### config.mk
export PLATFORM = asap7
export DESIGN_NAME = prog_loader
export DESIGN_NICKNAME = d
export VERILOG_FILES = /design/src/rtl/prog_loader_pkg.sv /design/src/rtl/prog_loader.sv
export SDC_FILE = /design/constraint.sdc
export NUM_CORES = 1
export LEC_CHECK = 0
export BUFFER_PORTS_ARGS = -buffer_cell BUFx2_ASAP7_75t_R
export CORE_MARGIN = 1
export CORE_UTILIZATION = 60
export CORNER = TC
export CTS_CLUSTER_DIAMETER = 20
export CTS_CLUSTER_SIZE = 12
export DETAILED_ROUTE_END_ITERATION = 12
export PLACE_DENSITY = 0.84
export SLEW_MARGIN = 0
export SYNTH_ARGS = -nofsm -noshare
export SYNTH_HDL_FRONTEND = slang
export SYNTH_SLANG_ARGS = --single-unit
### constraint.sdc
# times in ps, capacitances in fF
create_clock -name clk -period 352 [get_ports clk]
set_input_delay 35.2 -clock clk [delete_from_list [all_inputs] [get_ports clk]]
set_output_delay 35.2 -clock clk [all_outputs]
set_load 5 [all_outputs]
### src/rtl/prog_loader_pkg.sv
// Shared types and helpers for the byte-stream program loader.
package prog_loader_pkg;

  localparam int LEN_W = 16;

  typedef enum logic [2:0] {
    IDLE   = 3'd0,
    LEN_LO = 3'd1,
    LEN_HI = 3'd2,
    DATA   = 3'd3,
    CHECK  = 3'd4,
    DONE   = 3'd5,
    ERR    = 3'd6
  } state_t;

  // Bytes available from base to the top of a 2**aw byte space (33 bits so 2**32 fits).
  function automatic logic [32:0] capacity(input int unsigned aw, input int unsigned base);
    capacity = (33'd1 << aw) - {1'b0, base};
  endfunction

endpackage

### src/rtl/prog_loader.sv
// Framed byte-stream loader: LEN_LO, LEN_HI, payload, XOR checksum -> instruction memory byte writes.
module prog_loader
  import prog_loader_pkg::*;
#(
  parameter int ADDRESS_WIDTH = 16,
  parameter int BASE_ADDR     = 0
) (
  input  logic                     clk,
  input  logic                     rst_n,
  input  logic                     start,
  input  logic [7:0]               in_data,
  input  logic                     in_valid,
  output logic                     in_ready,
  output logic                     mem_we,
  output logic [ADDRESS_WIDTH-1:0] mem_addr,
  output logic [7:0]               mem_wdata,
  output logic                     cpu_hold,
  output logic                     load_done,
  output logic                     load_err
);

  localparam int CMP_W = (LEN_W > ADDRESS_WIDTH + 1) ? LEN_W : ADDRESS_WIDTH + 1;
  localparam logic [CMP_W-1:0] CAP = CMP_W'(capacity(ADDRESS_WIDTH, BASE_ADDR));
  localparam logic [ADDRESS_WIDTH-1:0] BASE = ADDRESS_WIDTH'(BASE_ADDR);

  state_t                   state;
  logic [7:0]               len_lo;
  logic [LEN_W-1:0]         remaining;
  logic [ADDRESS_WIDTH-1:0] wr_ptr;
  logic [7:0]               csum;

  logic             accept;
  logic [LEN_W-1:0] len_full;
  logic [CMP_W-1:0] len_ext;

  // Status outputs are pure decodes of state, so reset clears them immediately.
  assign in_ready  = (state == LEN_LO) || (state == LEN_HI) || (state == DATA) || (state == CHECK);
  assign cpu_hold  = (state != IDLE) && (state != DONE);
  assign load_done = (state == DONE);
  assign load_err  = (state == ERR);

  assign accept   = in_valid && in_ready;
  assign len_full = {in_data, len_lo};
  assign len_ext  = CMP_W'(len_full);

  always_ff @(posedge clk or negedge rst_n) begin
    if (!rst_n) begin
      state     <= IDLE;
      len_lo    <= '0;
      remaining <= '0;
      wr_ptr    <= '0;
      csum      <= '0;
      mem_we    <= 1'b0;
      mem_addr  <= '0;
      mem_wdata <= '0;
    end else begin
      mem_we <= 1'b0;
      case (state)
        IDLE, DONE, ERR: begin
          if (start) state <= LEN_LO;
        end
        LEN_LO: begin
          if (accept) begin
            len_lo <= in_data;
            state  <= LEN_HI;
          end
        end
        LEN_HI: begin
          if (accept) begin
            // Cleared here too so an empty frame checks against 0x00.
            csum <= '0;
            if (len_ext > CAP) begin
              state <= ERR;
            end else if (len_full == '0) begin
              state <= CHECK;
            end else begin
              wr_ptr    <= BASE;
              remaining <= len_full;
              state     <= DATA;
            end
          end
        end
        DATA: begin
          if (accept) begin
            mem_we    <= 1'b1;
            mem_addr  <= wr_ptr;
            mem_wdata <= in_data;
            csum      <= csum ^ in_data;
            wr_ptr    <= wr_ptr + 1'b1;
            remaining <= remaining - 1'b1;
            if (remaining == LEN_W'(1)) state <= CHECK;
          end
        end
        CHECK: begin
          if (accept) state <= (in_data == csum) ? DONE : ERR;
        end
        default: state <= IDLE;
      endcase
    end
  end

endmodule

==> results_dict.tcl, run 1 <==
set metrics [dict create \
    ys_types 36 \
    grt_usage_pct 9.92 \
    rows 37 \
    fin_crit_sh_pct 95.5 \
    final_net_count 561 \
    r2r_slack_ps 33 \
    routedLengthm2_um 403 \
    rsz0062_at_grt "no" \
    io_buffer_count 40 \
    wl_m4_um 110 \
    htreeDepth 3 \
    clk_pin_slew_worst_paths_ps 36 \
    hold_path.class "in2async" \
    cts_setup_buffers 0 \
    first_global_vias 4187 \
    synth_top_area_cell "DFFASRHQNx1" \
    synthArstFlopShare_pct 100 \
    synth_flop_cell "DFFASRHQNx1" \
    core-area_um2 102 \
    vdd_drop_max_mv 9.90 \
    seq_area_frac_synth_pct 45.7 \
    wirelength_um 1170 \
    ys_top_cells_by_area "DFFASRHQNx1 (46%), OA21x2 (5.8%), AO21x1 (4.7%)" \
    gr-total-overflow 0 \
    placed_cell_area_um2 69.9 \
    setup.worst_path.class "reg2out" \
    finalClockSkew_ps 5.74 \
    dieArea_um2 150 \
    cts_tree "done" \
    viasPerCell 7.07 \
    final.setup.tns_ps 0 \
    syn_area_um2 63.0 \
    p_per_area_mw_per_mm2 18300 \
    hold_ws_ps 7.07 \
    post-place-ws_ps 35.1 \
    hold_viol 0 \
    grt_pass1_wl_um 1940 \
    drc 0 \
    insertedDiodeCount 0 \
    synth.most_common_cell "DFFASRHQNx1" \
    drive_above_1_share_pct 28.0 \
    synth_cells 435 \
    highest_layer "M5" \
    end_kind "output pin" \
    routedWlPerCell_um 1.87 \
    cap_violations 0 \
    drtIter0Drc 144 \
    slew_headroom_pct 44.7 \
    grt_max_degree 42 \
    worstMarginPinSlew_ps 177 \
    fmax_mhz 2980 \
    vias 4430 \
    cts_max_path_buffers 2 \
    avgSynthCellArea_um2 0.145 \
    cts_made_buffers 9 \
    setup_violations 0 \
    wl_m3_um 627 \
    ys_ff_latch 76 \
    io-pin-count 41 \
    die_h_um 12.2 \
    start_util_pct 61.8 \
    timing.final.ws_setup_ps 15.9 \
    arrival_ps 301 \
    start_kind "register" \
    antenna_left 0 \
    dr.pass1.iters 4 \
    area_delta_synth_final_pct 13.7 \
    cts_root_buffer "BUFx2" \
    final_max_slew_viol_count 0 \
    dp_hpwl_um 801 \
    leakage_nw 45.0 \
    postLayoutCellArea_um2 71.6 \
    crit_path_max_fanout 20 \
    synth_common_cells "DFFASRHQNx1 (76), INVx1 (57), OA21x2 (36)" \
    cts_sinks 76 \
    gp_congestion 0.506 \
    yosysWarnings 1 \
    period_minus_slack_ps 336 \
    synth_top_cell_area_share_pct 45.7 \
    outcome "completed" \
    critPathRequiredTime_ps 317 \
    cts_resized 0 \
    clk_latency_ps 65 \
    die_w_um 12.2 \
]
-- metal layers --
layer  global-route usage (%)  vias to the layer above
M1                          -                     1654
M2                       22.2                     2455
M3                       21.2                      286
M4                       2.11                       35
M5                       2.82                        0
M6                          0                        0
M7                          0                        -
-- path summary, 6_finish.rpt --
path / endpoint / from / cells past startpoint
min in group clk: state[1]$_DFFE_PN0P_ / in_valid / 2
hold reg to reg: wr_ptr[14]$_DFFE_PN0P_ / wr_ptr[14]$_DFFE_PN0P_ / 1
setup reg to reg: wr_ptr[15]$_DFFE_PN0P_ / wr_ptr[3]$_DFFE_PN0P_ / 5
hold / removal: mem_addr[8]$_DFFE_PN0P_ / rst_n / 2
setup / recovery: in_ready / state[0]$_DFFE_PN0P_ / 4
max in group asynchronous: remaining[9]$_DFFE_PN0P_ / rst_n / 3
-- per-stage QoR --
| step | utilization (%) | power [mW] | cells |
|---|---|---|---|
| after global placement | 68.5 | 1.18 | 603 |
| after floorplan | - | 1.08 | 510 |
| after CTS | 70.2 | 1.31 | 627 |
| after detailed placement | 68.5 | 1.19 | 603 |
| after global routing | 70.2 | 1.36 | 627 |
| final | 70.2 | 1.31 | 627 |
-- kinds of logic (layout without fill, tap and decap cells) --
family,after synthesis,count (layout),share of synthesized area [%]
AOI/OAI and AO/OA,133,133,24.4
xor gates and xnor gates,10,10,2.55
adders and majority gates,1,1,0.208
buffers and inverters,89,132,7.99
DFF,76,76,45.7
other,1,76,0.0694
and+or+nand+nor,125,125,19.0
-- final cells by class --
type / instances / area (um2)
fill: 528 / 30.4
multi-input combinational: 269 / 29.1
sequential: 76 / 28.8
timing repair buffer: 59 / 4.56
tie: 76 / 3.32
inverter: 58 / 2.55
tap: 74 / 2.16
clock buffer: 13 / 0.948
clock inverter: 2 / 0.146
-- state kept, by name, indices dropped and copies added, names as in the netlist --
register   cells
csum           8
wr_ptr        16
mem_addr      16
mem_wdata      8
mem_we         1
remaining     16
state          3
len_lo         8
-- report_power, final --
part | internal (mW) | switching, mW
Combinational | 0.310 | 0.366
Clock | 0.0390 | 0.0843
Sequential | 0.402 | 0.108
Total | 0.750 | 0.559
-- critical path, cell delays in order, from the launching register on --
cell and delay (ps):
DFFASRHQNx1 78, BUFx3 50, NAND2x1 38, XNOR2x2 40
BUFx2 27
-- placed cells by master (no fill, tap or decap), types with 2 or more instances in the layout --
cell type,count
INVx1,57
XNOR2x2,10
OAI22x1,11
AO33x2,2
AO222x2,2
OR2x2,3
AND5x1,3
DFFASRHQNx1,76
OR3x1,13
NAND3x1,8
OAI21x1,9
BUFx3,8
BUFx6f,2
OA211x2,3
NAND2x1,24
NOR2x1,14
AND3x1,22
BUFx2,62
OR5x1,2
TIEHIx1,76
OA21x2,36
OA31x2,3
OR4x1,11
AOI21x1,16
AND2x2,18
AO221x1,13
INVx3,2
AO21x1,34
AND4x1,6
-- timing repair --
action	4_1_cts	5_1_grt
endpoints found under the hold margin	34	0
hold buffers	9	0
setup endpoints to repair	0	0
Power figures use the tool's default switching activity.
==> run 2: changes to the inputs <==
- CELL_PAD_IN_SITES_DETAIL_PLACEMENT: not set -> 0
- CELL_PAD_IN_SITES_GLOBAL_PLACEMENT: not set -> 1
- CORE_UTILIZATION: 60 -> 49
==> run 2 against run 1 <==
  * Combinational power about the same
  * Critical path type is now reg2reg
  * Clock-buffer cell count increased by 1
  * Wire length grew 1.6%
  * Cell count grew 1.4%
  * Global-route usage shrank 1.5 points
==> results_dict.tcl, run 2 (synthesized netlist as in run 1, its figures left out) <==
set metrics [dict create \
    start_util_pct 50.4 \
    worst_path_max_delay_cell "DFFASRHQNx1" \
    placed_cell_area_um2 70.2 \
    hold_ws_ps 3.39 \
    drive_above_1_share_pct 28.2 \
    drtIter0Drc 109 \
    setup_violations 0 \
    post-place-ws_ps 36.6 \
    cts_setup_buffers 0 \
    clk_pin_slew_worst_paths_ps 23 \
    area_delta_synth_final_pct 15.3 \
    max_stage_delay_ps 88 \
    antenna_left 0 \
    routedLengthm2_um 439 \
    io-pin-count 41 \
    p_per_area_mw_per_mm2 18800 \
    fin_crit_sh_pct 92.6 \
    hold_buffers 1 \
    slew_headroom_pct 57.5 \
    p_switching_mw 0.563 \
    utilization_pct 58.2 \
    power.internal_mw 0.806 \
    dr.pass1.iters 4 \
    outcome "completed" \
    viasPerCell 6.84 \
    finalClockSkew_ps 3.81 \
    regArea_um2 28.8 \
    worst_path_dominant_cell_family "compound AO/OA/AOI/OAI gates" \
    insertedDiodeCount 0 \
    p_total_mw 1.37 \
    clk_latency_ps 64 \
    critPathRequiredTime_ps 399 \
    gr-total-overflow 0 \
    dp_hpwl_um 832 \
    routedWlPerCell_um 1.87 \
    grt_pass1_wl_um 1950 \
    fmax_mhz 3070 \
    pwr-share-comb_pct 49.3 \
    core-area_um2 125 \
    dp.cells 612 \
    vias 4348 \
    r2r_start "state[1]$_DFFE_PN0P_" \
    cts_max_path_buffers 2 \
    crit_path_cell_trace "INVx2 > AND3x1 > OA31x2 > AND5x1 > OA21x2" \
    cts_made_buffers 9 \
    postLayoutCellArea_um2 72.7 \
    die_w_um 13.3 \
    regToRegEndpoint "wr_ptr[8]$_DFFE_PN0P_" \
    leakage_nw 46.4 \
    seqPwrFrac_pct 37.4 \
    pwr-share-clk_pct 13.3 \
    cts_resized 0 \
    wl_m4_um 104 \
    hold_viol 0 \
    grt_max_degree 48 \
    final_net_count 561 \
    wirelength_um 1190 \
    final_cells 636 \
    cap_violations 0 \
    htreeDepth 3 \
    crit_buf_inv 1 \
    die_h_um 13.3 \
    hold_path.class "in2async" \
    crit_path_max_fanout 19 \
    cts_tree "done" \
    fill_cells 695 \
    drc 0 \
    period_minus_slack_ps 326 \
    vdd_drop_max_mv 10.8 \
    final_max_slew_viol_count 0 \
    setup.worst_path.class "reg2reg" \
    arrival_ps 373 \
    multi_input_comb_area_um2 29.1 \
    cts_sinks 76 \
    dieArea_um2 178 \
    rsz0062_at_grt "no" \
    end_kind "register" \
    wl_m3_um 614 \
    final.setup.tns_ps 0 \
    first_global_vias 4023 \
    start_kind "register" \
    r2r_slack_ps 26 \
    io_buffer_count 40 \
    rows 41 \
    gp_congestion 0.540 \
    timing.final.ws_setup_ps 25.9 \
    final_cell_mix "DFFASRHQNx1 (76), TIEHIx1 (76), INVx1 (57)" \
    grt_usage_pct 8.47 \
    cts_root_buffer "BUFx4" \
    rr_worst_depth 5 \
    p_sw_share_pct 41.1 \
    largestRegisters "mem_addr (16), remaining (16), wr_ptr (16)" \
    worstMarginPinSlew_ps 136 \
]
## run 2: cell count changes in the layout (fill, tap and decap cells not counted)
cell    change
BUFx2      -13
INVx3       -2
BUFx4       +9
BUFx10      +1
INVx4       +2
BUFx3       +1
BUFx8       +3
## run 2: final cells by class
cell class | count | share of cell area, %
Multi-Input combinational cell | 269 | 40.1
Timing Repair Buffer | 59 | 6.30
Clock inverter | 2 | 0.241
Tie cell | 76 | 4.58
Inverter | 58 | 3.51
Sequential cell | 76 | 39.7
Tap cell | 82 | 3.29
Clock buffer | 14 | 2.37
## run 2: power groups by stage
stage               clock (mW)  sequential (mW)  combinational (mW)
floorplan                    0            0.500               0.581
CTS                      0.184            0.513               0.676
finish                   0.182            0.512               0.675
global placement             0            0.517               0.668
detailed placement           0            0.520               0.673
global route             0.193            0.522               0.706
## run 2: worst max path at each step
stage / startpoint / depth (start not counted) / slack (ps) / end
after global placement: wr_ptr[3]$_DFFE_PN0P_ / 5 / 39 / wr_ptr[15]$_DFFE_PN0P_
after global routing: state[1]$_DFFE_PN0P_ / 5 / 21 / wr_ptr[8]$_DFFE_PN0P_
after floorplan: wr_ptr[0]$_DFFE_PN0P_ / 6 / 46 / wr_ptr[15]$_DFFE_PN0P_
final: state[1]$_DFFE_PN0P_ / 5 / 26 / wr_ptr[8]$_DFFE_PN0P_
after CTS: state[1]$_DFFE_PN0P_ / 5 / 30 / wr_ptr[8]$_DFFE_PN0P_
after detailed placement: state[1]$_DFFE_PN0P_ / 5 / 37 / wr_ptr[8]$_DFFE_PN0P_
## run 2: per-layer routing
| metal | global-route usage, % | vias up | share of wire [%] |
|---|---|---|---|
| M7 | 0 | - | 0 |
| M6 | 0 | 0 | 0 |
| M3 | 17.5 | 253 | 52 |
| M1 | - | 1655 | - |
| M2 | 19.4 | 2405 | 37 |
| M5 | 2.67 | 0 | 2.6 |
| M4 | 1.97 | 35 | 8.7 |
